### src/rtl/bomb_pkg.sv
// Shared definitions for the bomb game: FSM encodings, bus addresses,
// module version codes and small arithmetic helpers.
package bomb_pkg;

    typedef enum logic [2:0] {
        IDLE     = 3'd0,
        SETUP    = 3'd1,
        ARMED    = 3'd2,
        EXPLODED = 3'd3,
        DEFUSED  = 3'd4
    } game_state_t;

    // Bus address meaning "nobody is selected"
    localparam logic [3:0] NO_MODULE = 4'hF;

    // Slot addresses of the puzzle modules on the shared setup bus
    localparam logic [3:0] SWITCHES_ADDRESS = 4'd0;
    localparam logic [3:0] WIRES_ADDRESS    = 4'd1;
    localparam logic [3:0] BUTTON_ADDRESS   = 4'd2;
    localparam logic [3:0] KEYPAD_ADDRESS   = 4'd3;

    // Puzzle variants a module may derive from its setup RNG value
    typedef enum logic [1:0] {
        VERSION_A = 2'd0,
        VERSION_B = 2'd1,
        VERSION_C = 2'd2,
        VERSION_D = 2'd3
    } version_t;

    // Number of set bits; slots never exceed 15 because address F is reserved
    function automatic logic [4:0] popcount16(input logic [15:0] v);
        logic [4:0] n;
        n = '0;
        for (int i = 0; i < 16; i++) begin
            n = n + {4'b0000, v[i]};
        end
        return n;
    endfunction

endpackage

### src/rtl/bomb_game_controller_second_tick.sv
// Countdown prescaler: counts 0..CLKS_PER_SEC-1 while enabled and pulses
// tick_o for the single cycle in which the count wraps.
module second_tick #(
    parameter int CLKS_PER_SEC = 27_000_000
) (
    input  logic clock,
    input  logic reset,
    input  logic clear_i,
    input  logic enable_i,
    output logic tick_o
);

    localparam int CW = (CLKS_PER_SEC > 1) ? $clog2(CLKS_PER_SEC) : 1;
    localparam logic [CW-1:0] LAST = CW'(CLKS_PER_SEC - 1);

    logic [CW-1:0] cnt_q, cnt_d;

    // Next count and wrap pulse; clear has priority over counting
    always_comb begin
        cnt_d  = cnt_q;
        tick_o = 1'b0;
        if (clear_i) begin
            cnt_d = '0;
        end else if (enable_i) begin
            if (cnt_q == LAST) begin
                cnt_d  = '0;
                tick_o = 1'b1;
            end else begin
                cnt_d = cnt_q + CW'(1);
            end
        end
    end

    // Prescaler register
    always_ff @(posedge clock) begin
        if (reset) cnt_q <= '0;
        else       cnt_q <= cnt_d;
    end

endmodule

### src/rtl/bomb_game_controller.sv
// Bomb game sequencer: hands each present puzzle slot its setup RNG value,
// then runs the countdown and folds strikes/defuses into one outcome.
module bomb_game_controller
    import bomb_pkg::*;
#(
    parameter int                   N_MODULES    = 4,
    parameter logic [N_MODULES-1:0] PRESENT_MASK = {N_MODULES{1'b1}},
    parameter int                   CLKS_PER_SEC = 27_000_000,
    parameter int                   TIME_LIMIT   = 300,
    parameter int                   MAX_STRIKES  = 3,
    parameter int                   SETUP_CYCLES = 4
) (
    input  logic                 clock,
    input  logic                 reset,
    input  logic                 start,
    input  logic [3:0]           rng_value,
    input  logic [N_MODULES-1:0] mod_strike,
    input  logic [N_MODULES-1:0] mod_defused,
    output logic [3:0]           enable,
    output logic [3:0]           rng_out,
    output logic                 rng_advance,
    output logic [2:0]           game_state,
    output logic [8:0]           seconds_left,
    output logic [1:0]           strike_count,
    output logic                 exploded,
    output logic                 defused
);

    localparam int SC_W = (SETUP_CYCLES > 1) ? $clog2(SETUP_CYCLES) : 1;
    localparam logic [SC_W-1:0] SC_LAST = SC_W'(SETUP_CYCLES - 1);

    game_state_t          state_q, state_d;
    logic [3:0]           ptr_q, ptr_d;
    logic [SC_W-1:0]      scnt_q, scnt_d;
    logic [3:0]           enable_q, enable_d;
    logic [3:0]           rng_out_q, rng_out_d;
    logic                 rng_adv_q, rng_adv_d;
    logic [8:0]           seconds_q, seconds_d;
    logic [1:0]           strike_q, strike_d;
    logic                 exploded_q, exploded_d;
    logic                 defused_q, defused_d;
    logic [N_MODULES-1:0] strike_prev_q;

    logic                 first_found, next_found;
    logic [3:0]           first_idx, next_idx;
    logic [N_MODULES-1:0] strike_edges;
    logic [4:0]           strike_sum;
    logic [1:0]           strike_sat;
    logic                 all_defused;
    logic                 tick;

    second_tick #(
        .CLKS_PER_SEC(CLKS_PER_SEC)
    ) u_second_tick (
        .clock    (clock),
        .reset    (reset),
        .clear_i  (state_q != ARMED),
        .enable_i (state_q == ARMED),
        .tick_o   (tick)
    );

    // Lowest present slot overall and lowest present slot above the pointer
    always_comb begin
        first_found = 1'b0;
        first_idx   = '0;
        next_found  = 1'b0;
        next_idx    = '0;
        for (int i = N_MODULES - 1; i >= 0; i--) begin
            if (PRESENT_MASK[i]) begin
                first_found = 1'b1;
                first_idx   = 4'(i);
                if (4'(i) > ptr_q) begin
                    next_found = 1'b1;
                    next_idx   = 4'(i);
                end
            end
        end
    end

    // Rising strike edges of populated slots, added with saturation at 3
    assign strike_edges = mod_strike & ~strike_prev_q & PRESENT_MASK;
    assign strike_sum   = {3'b000, strike_q} + popcount16(16'(strike_edges));
    assign strike_sat   = (strike_sum > 5'd3) ? 2'd3 : strike_sum[1:0];
    assign all_defused  = ((mod_defused & PRESENT_MASK) == PRESENT_MASK);

    // Next state and next registered outputs. The strike explode test uses
    // the updated count so a final strike beats a same-cycle defuse.
    always_comb begin
        state_d    = state_q;
        ptr_d      = ptr_q;
        scnt_d     = scnt_q;
        enable_d   = enable_q;
        rng_out_d  = rng_out_q;
        rng_adv_d  = 1'b0;
        seconds_d  = seconds_q;
        strike_d   = strike_q;
        exploded_d = exploded_q;
        defused_d  = defused_q;
        case (state_q)
            IDLE: begin
                enable_d = NO_MODULE;
                if (start) begin
                    if (first_found) begin
                        state_d   = SETUP;
                        ptr_d     = first_idx;
                        scnt_d    = '0;
                        enable_d  = first_idx;
                        rng_out_d = rng_value;
                        rng_adv_d = 1'b1;
                    end else begin
                        state_d = ARMED;
                    end
                end
            end
            SETUP: begin
                if (scnt_q == SC_LAST) begin
                    if (next_found) begin
                        ptr_d     = next_idx;
                        scnt_d    = '0;
                        enable_d  = next_idx;
                        rng_out_d = rng_value;
                        rng_adv_d = 1'b1;
                    end else begin
                        enable_d = NO_MODULE;
                        state_d  = ARMED;
                    end
                end else begin
                    scnt_d = scnt_q + SC_W'(1);
                end
            end
            ARMED: begin
                strike_d = strike_sat;
                if (tick && (seconds_q != 9'd0)) begin
                    seconds_d = seconds_q - 9'd1;
                end
                if ((seconds_q == 9'd0) || (int'(strike_sat) >= MAX_STRIKES)) begin
                    state_d    = EXPLODED;
                    exploded_d = 1'b1;
                end else if (all_defused) begin
                    state_d   = DEFUSED;
                    defused_d = 1'b1;
                end
            end
            default: ;
        endcase
    end

    // State and output registers; the strike history always follows the input
    always_ff @(posedge clock) begin
        if (reset) begin
            state_q       <= IDLE;
            ptr_q         <= '0;
            scnt_q        <= '0;
            enable_q      <= NO_MODULE;
            rng_out_q     <= '0;
            rng_adv_q     <= 1'b0;
            seconds_q     <= 9'(TIME_LIMIT);
            strike_q      <= '0;
            exploded_q    <= 1'b0;
            defused_q     <= 1'b0;
            strike_prev_q <= '0;
        end else begin
            state_q       <= state_d;
            ptr_q         <= ptr_d;
            scnt_q        <= scnt_d;
            enable_q      <= enable_d;
            rng_out_q     <= rng_out_d;
            rng_adv_q     <= rng_adv_d;
            seconds_q     <= seconds_d;
            strike_q      <= strike_d;
            exploded_q    <= exploded_d;
            defused_q     <= defused_d;
            strike_prev_q <= mod_strike;
        end
    end

    assign enable       = enable_q;
    assign rng_out      = rng_out_q;
    assign rng_advance  = rng_adv_q;
    assign game_state   = state_q;
    assign seconds_left = seconds_q;
    assign strike_count = strike_q;
    assign exploded     = exploded_q;
    assign defused      = defused_q;

endmodule
### config.mk
export PLATFORM = asap7
export DESIGN_NAME = bomb_game_controller
export DESIGN_NICKNAME = d
export VERILOG_FILES = /design/src/rtl/bomb_pkg.sv /design/src/rtl/bomb_game_controller_second_tick.sv /design/src/rtl/bomb_game_controller.sv
export SDC_FILE = /design/constraint.sdc
export NUM_CORES = 1
export LEC_CHECK = 0
export BUFFER_PORTS_ARGS = -buffer_cell BUFx4_ASAP7_75t_R
export CAP_MARGIN = 15
export CORE_ASPECT_RATIO = 2
export CORE_MARGIN = 0.5
export CORE_UTILIZATION = 53
export CORNER = TC
export DETAILED_ROUTE_END_ITERATION = 16
export GPL_TIMING_DRIVEN = 0
export PLACE_DENSITY = 0.76
export SYNTH_ARGS = -nofsm -noshare
export SYNTH_HDL_FRONTEND = slang
export SYNTH_SLANG_ARGS = --single-unit
### constraint.sdc
# times in ps, capacitances in fF
create_clock -name clock -period 650 [get_ports clock]
set_input_delay 195 -clock clock [delete_from_list [all_inputs] [get_ports clock]]
set_output_delay 195 -clock clock [all_outputs]
set_load 2 [all_outputs]
### asap7_excerpts/config.mk
# Some lines of asap7/config.mk
# The design's config.mk overrides what is set with ?=.
export DONT_USE_CELLS          = *x1p*_ASAP7* *xp*_ASAP7*
export DONT_USE_CELLS          += SDF* ICG*
export MIN_ROUTING_LAYER       ?= M2
export MIN_CLK_ROUTING_LAYER   ?= M4
export MAX_ROUTING_LAYER       ?= M7
### asap7_excerpts/tech.lef
# Some lines of asap7/lef/asap7_tech_1x_201209.lef
LAYER M1
  TYPE ROUTING ;
  DIRECTION VERTICAL ;
  PITCH 0.036 ;
  WIDTH 0.018 ;
END M1
LAYER M2
  TYPE ROUTING ;
  DIRECTION HORIZONTAL ;
  WIDTH 0.018 ;
  PITCH 0.045 0.036 ;
END M2
LAYER M3
  TYPE ROUTING ;
  DIRECTION VERTICAL ;
  PITCH 0.036 ;
  WIDTH 0.018 ;
END M3
LAYER M4
  TYPE ROUTING ;
  DIRECTION HORIZONTAL ;
  PITCH 0.048 ;
  WIDTH 0.024 ;
END M4
LAYER M5
  TYPE ROUTING ;
  DIRECTION VERTICAL ;
  PITCH 0.048 ;
  WIDTH 0.024 ;
END M5
LAYER M6
  TYPE ROUTING ;
  DIRECTION HORIZONTAL ;
  PITCH 0.064 ;
  WIDTH 0.032 ;
END M6
LAYER M7
  TYPE ROUTING ;
  DIRECTION VERTICAL ;
  PITCH 0.064 ;
  WIDTH 0.032 ;
  TYPE ROUTING ;
  DIRECTION VERTICAL ;
END M7
# Some lines of asap7/lef/asap7sc7p5t_28_R_1x_220121a.lef
SITE asap7sc7p5t
  CLASS CORE ;
  SIZE 0.054 BY 0.270 ;
END asap7sc7p5t
### asap7_excerpts/setRC.tcl
# Some lines of asap7/setRC.tcl
# kohm/um and fF/um, for estimates until the routed wires are extracted.
set_layer_rc -layer M2 -resistance 4.62311E-02 -capacitance 1.84542E-01
set_layer_rc -layer M3 -resistance 3.63251E-02 -capacitance 1.53955E-01
set_layer_rc -layer M4 -resistance 2.03083E-02 -capacitance 1.89434E-01
set_layer_rc -layer M5 -resistance 1.93005E-02 -capacitance 1.71593E-01
set_layer_rc -layer M6 -resistance 1.18619E-02 -capacitance 1.76146E-01
set_layer_rc -layer M7 -resistance 1.25311E-02 -capacitance 1.47030E-01
set_wire_rc -signal -resistance 3.23151E-02 -capacitance 1.73323E-01
set_wire_rc -clock -resistance 5.13971E-02 -capacitance 1.44549E-01
### asap7_excerpts/cells.lib
/* An excerpt, not the whole library; the values are those that the flow read. Cells: for some kinds
   of gate, the type with the most instances after synthesis (run 1). Some cells of the worst setup
   path after synthesis (run 1) are included. Delay tables are given for some arcs of that path, cut
   to the rows and columns near its slews and loads. Of an arc's conditions, only those that set its
   delay on the path are kept. Further tables are examples, with their first few index points only.
   All files have the units and conditions of the first. Everything else is left out. */
/* asap7/lib/NLDM/asap7sc7p5t_INVBUF_RVT_TT_nldm_220122.lib.gz */
library (asap7sc7p5t_INVBUF_RVT_TT_nldm_211120) {
  delay_model : table_lookup;
  capacitive_load_unit (1,ff);
  leakage_power_unit : "1pW";
  time_unit : "1ps";
  voltage_unit : "1V";
  nom_temperature : 25;
  nom_voltage : 0.7;
  operating_conditions (PVT_0P7V_25C) {
    process : 1;
    temperature : 25;
    voltage : 0.7;
  }
  cell (INVx1_ASAP7_75t_R) {
    area : 0.04374;
    leakage_power () {
      value : 51.1588;
    }
    pin (Y) {
      direction : output;
      function : "!A";
    }
    pin (A) {
      direction : input;
      capacitance : 0.619928;
    }
  }
}
/* asap7/lib/NLDM/asap7sc7p5t_OA_RVT_TT_nldm_211120.lib.gz */
library (asap7sc7p5t_OA_RVT_TT_nldm_211120) {
  lu_table_template (delay_template_7x7_x1) {
    variable_1 : input_net_transition;
    variable_2 : total_output_net_capacitance;
  }
  cell (OA21x2_ASAP7_75t_R) {
    area : 0.10206;
    pin (Y) {
      direction : output;
      function : "(A1 * B) + (A2 * B)";
      timing () {
        related_pin : "A2";
        timing_sense : positive_unate;
        timing_type : combinational;
        cell_fall (delay_template_7x7_x1) {
          index_1 ("10, 20, 40, 80");
          index_2 ("1.44, 2.88");
          values ( \
            "25.1128, 28.5773", \
            "28.2634, 31.7266", \
            "34.282, 37.7652", \
            "42.9291, 46.6267" \
          );
        }
      }
    }
    pin (A1) {
      direction : input;
      capacitance : 0.554684;
    }
    pin (A2) {
      direction : input;
      capacitance : 0.584891;
    }
    pin (B) {
      direction : input;
      capacitance : 0.572654;
    }
  }
}
/* asap7/lib/NLDM/asap7sc7p5t_SEQ_RVT_TT_nldm_220123.lib */
library (asap7sc7p5t_SEQ_RVT_TT_nldm_220123) {
  power_lut_template (passive_power_template_7x1) {
    variable_1 : input_transition_time;
  }
  cell (DFFHQNx1_ASAP7_75t_R) {
    area : 0.2916;
    leakage_power () {
      value : 229.737;
    }
    pin (QN) {
      direction : output;
      function : "IQN";
    }
    pin (CLK) {
      direction : input;
      capacitance : 0.474736;
      internal_power () {
        when : "(!D * !QN)";
        fall_power (passive_power_template_7x1) {
          index_1 ("5, 10, 20");
          values ( \
            "0.573837, 0.570405, 0.564506" \
          );
        }
      }
    }
    pin (D) {
      direction : input;
      capacitance : 0.558822;
    }
    ff (IQN,IQNN) {
      clocked_on : "CLK";
      next_state : "!D";
    }
  }
}
/* asap7/lib/NLDM/asap7sc7p5t_SIMPLE_RVT_TT_nldm_211120.lib.gz */
library (asap7sc7p5t_SIMPLE_RVT_TT_nldm_211120) {
  lu_table_template (delay_template_7x7_x1) {
    variable_1 : input_net_transition;
    variable_2 : total_output_net_capacitance;
  }
  cell (AND2x2_ASAP7_75t_R) {
    area : 0.08748;
    pin (Y) {
      direction : output;
      function : "(A * B)";
      timing () {
        related_pin : "B";
        timing_sense : positive_unate;
        timing_type : combinational;
        cell_rise (delay_template_7x7_x1) {
          index_1 ("5, 10");
          index_2 ("1.44, 2.88, 5.76");
          values ( \
            "19.3874, 22.9997, 29.2926", \
            "21.042, 24.6474, 30.9179" \
          );
        }
      }
    }
    pin (A) {
      direction : input;
      capacitance : 0.483326;
    }
    pin (B) {
      direction : input;
      capacitance : 0.526322;
    }
  }
  cell (FAx1_ASAP7_75t_R) {
    area : 0.20412;
    pin (CON) {
      direction : output;
      function : "(!A * !B) + (!A * !CI) + (!B * !CI)";
      timing () {
        related_pin : "B";
        timing_sense : negative_unate;
        timing_type : combinational;
        when : "(!A * CI)";
        cell_rise (delay_template_7x7_x1) {
          index_1 ("20, 40");
          index_2 ("0.72, 1.44, 2.88");
          values ( \
            "25.1712, 31.0582, 42.4856", \
            "31.3969, 37.3889, 48.8179" \
          );
        }
      }
    }
    pin (SN) {
      direction : output;
      function : "(A * B * !CI) + (A * !B * CI) + (!A * B * CI) + (!A * !B * !CI)";
    }
    pin (A) {
      direction : input;
      capacitance : 1.82696;
    }
    pin (B) {
      direction : input;
      capacitance : 1.99671;
    }
    pin (CI) {
      direction : input;
      capacitance : 1.49446;
    }
  }
  cell (NOR2x1_ASAP7_75t_R) {
    area : 0.08748;
    pin (Y) {
      direction : output;
      function : "(!A * !B)";
      timing () {
        related_pin : "B";
        timing_sense : negative_unate;
        timing_type : combinational;
        cell_rise (delay_template_7x7_x1) {
          index_1 ("10, 20");
          index_2 ("0.72, 1.44");
          values ( \
            "9.71345, 12.7294", \
            "12.2779, 15.8252" \
          );
        }
      }
    }
    pin (A) {
      direction : input;
      capacitance : 1.00136;
    }
    pin (B) {
      direction : input;
      capacitance : 1.01718;
    }
  }
  cell (OR3x1_ASAP7_75t_R) {
    area : 0.08748;
    leakage_power () {
      value : 98.7865;
    }
    pin (Y) {
      direction : output;
      function : "(A) + (B) + (C)";
    }
    pin (A) {
      direction : input;
      capacitance : 0.591509;
    }
    pin (B) {
      direction : input;
      capacitance : 0.553062;
    }
    pin (C) {
      direction : input;
      capacitance : 0.553348;
    }
  }
}
---- Use of the excerpt's cells after synthesis (run 1) ----
instances and area
  cell type                      number  total area (sq um)
  DFFHQNx1                       57      16.621
  INVx1                          35      1.531
  OR3x1                          25      2.187
  AND2x2                         19      1.662
  NOR2x1                         12      1.050
  OA21x2                         10      1.021
  FAx1                           3       0.612
  types not in the excerpt (22)  143     15.149
  total                          304     39.833

---- Worst setup path after synthesis (run 1), arc by arc ----
No wires, ideal clock.
start of the path
  path type ............................... input to register
  input arrival ........................... 195.0 ps
arc by arc
  cell type  timing arc  transitions  input transition (ps)  output load (fF)  cell delay (ps)  output arrival (ps)
  AND2x2     B->Y        rise->rise   0.0                    2.00              19.1             214.1
  FAx1       B->CON      rise->fall   14.2                   0.62              18.0             232.1
  FAx1       CON->SN     fall->rise   25.7                   0.62              17.3             249.4
  INVx1      A->Y        rise->fall   35.7                   2.00              19.3             268.8
  FAx1       B->CON      fall->rise   21.6                   0.62              24.9             293.6
  INVx1      A->Y        rise->fall   33.5                   2.00              18.8             312.4
  FAx1       B->CON      fall->rise   21.1                   2.43              39.2             351.6
  FAx1       CON->SN     rise->fall   62.7                   1.64              28.6             380.3
  OAI21x1    A1->Y       fall->rise   44.2                   1.56              24.9             405.1
  NOR2x1     B->Y        rise->fall   29.2                   2.30              20.5             425.6
  OA21x2     A2->Y       fall->fall   25.6                   1.01              28.9             454.5
  NOR2x1     B->Y        fall->rise   10.2                   0.56              9.1              463.6
end of the path
  data arrival time ....................... 463.6 ps
  required time ........................... 629.4 ps
  setup slack ............................. 165.8 ps

==> impl_metrics.toml, run 1 <==
[global_route]
groute.usage.overall_pct = 9.671
grt_max_degree = 11
gr-total-overflow = 0
grt_pass1_vias = 2693
grt_pass1_wl_um = 1162

[yosys]
ys_seq_elements = 57
synth.most_common_cell = "DFFHQNx1"
synthTopCellsByCount = "DFFHQNx1 (57), INVx1 (35), OR3x1 (25), OR4x1 (20)"
netlist_area_um2 = 39.83
synthDistinctLibCells = 29
synth_top_area_share_pct = 41.73
seq_area_frac_synth_pct = 41.73
avgSynthCellArea_um2 = 0.1310
yosys-top-cells-area = "DFFHQNx1 (42%), OR3x1 (5.5%), OR4x1 (5.1%)"
postSynthCellCount = 304
yosys.area.top_type = "DFFHQNx1"
syn_nets = 322
ys.flop_type = "DFFHQNx1"
yosys_warnings = 1
async_reset_ff_share_pct = 0

[floorplan]
rows = 45
die_h_um = 13.26
boundaryPins = 40
start_util_pct = 54.21
die_area_um2 = 94.54
die_w_um = 7.130
core-area_um2 = 73.48

[setup_path]
criticalPathCategory = "input port to flop"
required_ps = 695
cp_max_fo = 3
worstSetupEndpointType = "flop"
arrival_ps = 503
crit_path_start_kind = "input port"

[detailed_routing]
vias = 2775
drt-vias-per-instance = 6.222
drt_first_pass_iters = 3
drt_iter0_drc = 55
wl_per_cell_um = 1.489
postRouteWirelength_um = 664
drc = 0
antenna_left = 0

[cells_and_area]
drive_gt1_share_pct = 33.15
seqCellArea_um2 = 16.62
fillCellCount = 389
fin_nets = 371
antenna_cells = 0
multi_input_area_um2 = 20.79
fin_util_pct = 64.92
area_delta_synth_final_pct = 19.76

[sta]
skew_ps = 3.495
post-route-min-period_ps = 458.2
slew_headroom_pct = 79.16
fmaxAchievable_ghz = 2.183
rsz0062_at_grt = "false"
finalMaxSlewViolations = 0
min_period_over_period_pct = 70.49
finalHoldViolations = 0
setup_tns_ps = 0
tightest_slew_ps = 66.68
setup_viol = 0

[cts]
cts_tree = "done"
clock-sinks = 57
clockBufferDepth = 2
cts.clk_slew.worst_paths_ps = 18
cts_max_level = 3
cts_resized = 0
postCtsSetupBuffers = 0
insertion_delay_ps = 60
cts_buffers = 9
hold_buffers = 0
cts_root_buf = "BUFx4"

[placed_design]
dp_hpwl_um = 495.5
placement.io_buffers = 38
place_congestion = 0.5280

[pwr]
peakVddDrop_v = 0.001567
power.density_nw_per_um2 = 5914
cellLeakagePower_nw = 43.11

[job]
drv_cap = 0

[worst_hold_path]
hp-class = "flop to flop"

[status]
outcome = "finished, final reports clean"
-- layer usage --
metal | GRT usage, % | up-vias | routed length, µm
M6 | 0 | 0 | 0
M5 | 4.317 | 0 | 22
M3 | 18.43 | 136 | 332
M2 | 21.42 | 1473 | 265
M4 | 3.473 | 28 | 43
M1 | - | 1138 | -
M7 | 0 | - | 0
-- path summary, 6_finish.rpt --
kind                        start  endpoint  slack [ps]  cells past startpoint
setup / recovery    mod_strike[2]  exploded         192                     11
hold / removal            defused   defused          54                      1
setup reg to reg  strike_count[0]  exploded         289                     10
hold reg to reg           defused   defused          54                      1
-- cells in the final DEF, fill, tap and decap left out --
| master | n |
|---|---|
| BUFx4 | 47 |
| BUFx6f | 1 |
| NAND3x1 | 3 |
| AND5x1 | 3 |
| INVx1 | 35 |
| AND4x1 | 3 |
| OA211x2 | 6 |
| NOR3x1 | 1 |
| BUFx3 | 1 |
| XNOR2x1 | 1 |
| OR5x1 | 6 |
| OAI21x1 | 10 |
| NOR2x1 | 12 |
| OR2x2 | 9 |
| OR3x1 | 25 |
| BUFx2 | 12 |
| XNOR2x2 | 1 |
| AOI211x1 | 3 |
| FAx1 | 3 |
| AOI21x1 | 4 |
| OA31x2 | 1 |
| DFFHQNx1 | 57 |
| OR4x1 | 20 |
| AND3x1 | 19 |
| AND2x2 | 19 |
| AO32x1 | 1 |
| BUFx4f | 2 |
| OA21x2 | 10 |
| XOR2x2 | 9 |
| AO21x1 | 13 |
| NAND2x1 | 19 |
-- area by class of cell --
cell class              count  area share, %
plain buffers              11          1.864
clock buffers              14          2.873
inverters                  35          3.209
multi-input cells         201          43.58
flip-flops and latches     57          34.84
well taps                  90          5.501
repair buffers             38          8.130
-- sequential cells by signal (all words and copies together), names as in the netlist --
register / flops
exploded: 1
u_second_tick.cnt_q: 25
ptr_q: 2
seconds_left: 9
strike_prev_q: 4
strike_count: 2
game_state: 3
enable: 3
defused: 1
rng_advance: 1
rng_out: 4
scnt_q: 2
-- power by group --
part           internal (mW)  switching, mW  leakage (nW)  total (mW)
Clock                 0.0348         0.0338          1.55      0.0686
Combinational         0.0407         0.0471          29.0      0.0879
Sequential             0.120        0.00520          12.5       0.126
Total                  0.196         0.0861          43.1       0.282
-- critical path, cell delays in order --
cell and delay [ps]:
BUFx4 23, AND2x2 22, FAx1 35, INVx1 19
FAx1 25, INVx1 19, FAx1 72, OAI21x1 29
NOR2x1 23, OA21x2 30, NOR2x1 10
-- cells by family (layout without fill, tap and decap cells) --
kind of cell | count (synthesis) | after routing | synth area share [%]
flip-flops | 57 | 57 | 41.73
buffers and inverters | 46 | 98 | 6.076
AND/OR/NAND/NOR | 139 | 139 | 32.76
XOR/XNOR | 11 | 11 | 4.466
AO/OA/AOI/OAI | 48 | 48 | 13.43
adder cells (fa/ha/maj) | 3 | 3 | 1.537
-- metrics by stage --
stage               instances  setup WS (ps)  cell area, µm²  hold slack, ps  total power, mW
CTS                       446          194.4           47.71           54.76           0.2832
global route              446          183.0           47.71           56.76           0.2912
floorplan                 304          165.8           39.83           52.28           0.1954
global placement          432          132.2           46.34           53.57           0.2162
detailed placement        432          125.9           46.34           54.71           0.2172
finish                    446          191.8           47.71           53.95           0.2821
No activity file was read; power rests on OpenSTA's default activity.
==> run 2: changes to the inputs <==
--- a/config.mk
+++ b/config.mk
@@ -5,6 +5,7 @@
 export SDC_FILE = /design/constraint.sdc
 export NUM_CORES = 1
 export LEC_CHECK = 0
+export ABC_AREA = 1
 export BUFFER_PORTS_ARGS = -buffer_cell BUFx4_ASAP7_75t_R
 export CAP_MARGIN = 15
 export CORE_ASPECT_RATIO = 2
@@ -13,7 +14,7 @@
 export CORNER = TC
 export DETAILED_ROUTE_END_ITERATION = 16
 export GPL_TIMING_DRIVEN = 0
-export PLACE_DENSITY = 0.76
+export PLACE_DENSITY = 0.75
 export SYNTH_ARGS = -nofsm -noshare
 export SYNTH_HDL_FRONTEND = slang
 export SYNTH_SLANG_ARGS = --single-unit
==> constraint.sdc (replaced) <==
# times in ps, capacitances in fF
create_clock -name clock -period 460 [get_ports clock]
set_input_delay 138 -clock clock [delete_from_list [all_inputs] [get_ports clock]]
set_output_delay 138 -clock clock [all_outputs]
set_load 2 [all_outputs]
==> run 2 against run 1 <==
  * Via count rose by 15%
  * Hold slack improved by 0.16 ps
  * Final cell count increased by 22%
  * Critical endpoint is now game_state[1]
  * Highest routed layer unchanged
  * Total power rose by 84%
  * Core utilization down 1.3 points
  * Wire length up 21%
  * Critical path type unchanged
==> impl_metrics.toml, run 2 <==
[detailed_routing]
drc = 0
topRoutingLayerUsed = "M5"
wl_m4_um = 47
antenna_left = 0
wl_m3_um = 419
wl_m2_um = 311
vias = 3187
drt-vias-per-instance = 5.837
wl_per_cell_um = 1.467
drt_iter0_drc = 34
postRouteWirelength_um = 801
drt_first_pass_iters = 2

[sta]
rsz0062_at_grt = "false"
setup_viol = 0
skew_ps = 3.747
post-route-min-period_ps = 409.9
fin_hold_ws_ps = 54.11
fmaxAchievable_ghz = 2.439
finalHoldViolations = 0
tightest_slew_ps = 78.22
min_period_over_period_pct = 89.11
finalMaxSlewViolations = 0
worst_slack_ps = 50.08
setup_tns_ps = 0
slew_headroom_pct = 75.55

[worst_hold_path]
hp-class = "flop to flop"
hold_path_depth = 1

[job]
drv_cap = 0

[cts]
cts_resized = 0
cts_max_level = 3
insertion_delay_ps = 62
cts.clk_slew.worst_paths_ps = 19
cts_tree = "done"
hold_buffers = 0
cts_buffers = 9
clock-sinks = 57
clockBufferDepth = 2
postCtsSetupBuffers = 0
cts_root_buf = "BUFx4"

[cells_and_area]
layout_common_cells = "INVx1 (64), DFFHQNx1 (57), BUFx4 (48)"
largest_register_ffs = 25
top_register = "u_second_tick.cnt_q"
fin_area_um2 = 57.53
fin_nets = 459
antenna_cells = 0
drive_gt1_share_pct = 30.27
fin_util_pct = 63.65
fin_cells = 546
layout_commonest_cell = "INVx1"
area_delta_synth_final_pct = 18.07

[pwr]
cellLeakagePower_nw = 50.08
power_frac_seq_pct = 37.3
power.density_nw_per_um2 = 9028
peakVddDrop_v = 0.002296
p_int_mw = 0.3407
p_sw_share_pct = 34.40
comb_power_share_pct = 38.2
p_clk_share_pct = 24.5
p_sw_mw = 0.1787
power.total_mw = 0.5194

[placed_design]
dp.cells = 530
placed_cell_area_um2 = 55.62
placement.io_buffers = 39
post-place-ws_ps = -20.63
place_congestion = 0.5047
dp_hpwl_um = 638.3

[global_route]
grt_pass1_vias = 3288
groute.usage.overall_pct = 9.739
grt_max_degree = 11
gr-total-overflow = 0
grt_pass1_wl_um = 1385

[setup_path]
cp_max_fo = 4
path_cells = "BUFx4, AND2x2, FAx1, INVx1, FAx1, INVx1, FAx1, OA21x2, OAI21x1, NOR3x1, OA21x2, NOR2x1"
worstSetupEndpointType = "flop"
crit_top_cell = "FAx1"
criticalPathCategory = "input port to flop"
arrival_ps = 458
required_ps = 508
slowest_stage = "FAx1"
cpPeakStageDelay_ps = 54
rr_worst_depth = 11
crit_path_start_kind = "input port"

[yosys]
ys.flop_type = "DFFHQNx1"
yosys-top-cells-area = "DFFHQNx1 (34%), NOR2x1 (7.2%), NAND2x1 (7.0%)"
netlist_area_um2 = 48.73
seq_area_frac_synth_pct = 34.11
postSynthCellCount = 391
synthDistinctLibCells = 36
synth_top_area_share_pct = 34.11
ys_seq_elements = 57
synth.most_common_cell = "INVx1"
synthTopCellsByCount = "INVx1 (64), DFFHQNx1 (57), NOR2x1 (40), NAND2x1 (39)"
async_reset_ff_share_pct = 0
avgSynthCellArea_um2 = 0.1246
yosys.area.top_type = "DFFHQNx1"
yosys_warnings = 1
syn_nets = 409

[status]
outcome = "finished, final reports clean"

[floorplan]
boundaryPins = 40
die_area_um2 = 113.2
die_w_um = 7.779
rows = 50
start_util_pct = 53.90
core-area_um2 = 90.40
die_h_um = 14.56
[run 2: area by class of cell]
class                      count  area (µm²)
sequential                    57       16.62
buffer                         6      0.5103
timing repair buffer          39       3.980
fill                         495       32.86
clock buffer                  16       1.910
inverter                      76       3.601
multi-input combinational    252       27.99
tap                          100       2.916
[run 2: kinds of logic after synthesis]
logic type | after synthesis | share of synthesized area, %
fa+ha+maj | 3 | 1.257
compound gates | 65 | 14.78
buf+inv | 82 | 8.438
simple gates | 178 | 39.44
xor+xnor | 6 | 1.975
flops | 57 | 34.11
[run 2: metal layers]
metal / track usage [%] / vias to the layer above
M1: - / 1333
M5: 3.307 / 0
M2: 20.65 / 1715
M6: 0 / 0
M3: 20.30 / 114
M4: 3.151 / 25
M7: 0 / -
[run 2: critical path: cells and delay by family]
kind            cells  cell delay (ps)
compound gates      3               80
fa+ha+maj           3              115
buf+inv             3               61
simple gates        3               62
[run 2: worst paths after layout]
path	start	to	slack [ps]
worst max-delay path	mod_strike[2]	game_state[1]	50
worst min-delay path	u_second_tick.cnt_q[5]	u_second_tick.cnt_q[5]	54
worst max register to register	strike_count[0]	game_state[1]	96
worst min register to register	u_second_tick.cnt_q[5]	u_second_tick.cnt_q[5]	54
[run 2: power by group through the flow]
stage / registers [mW] / clock network, mW / logic [mW]
after floorplan: 0.198 / 0 / 0.156
after global placement: 0.199 / 0 / 0.197
after detailed placement: 0.199 / 0 / 0.199
after CTS: 0.194 / 0.129 / 0.199
after global routing: 0.194 / 0.133 / 0.208
final: 0.194 / 0.127 / 0.198
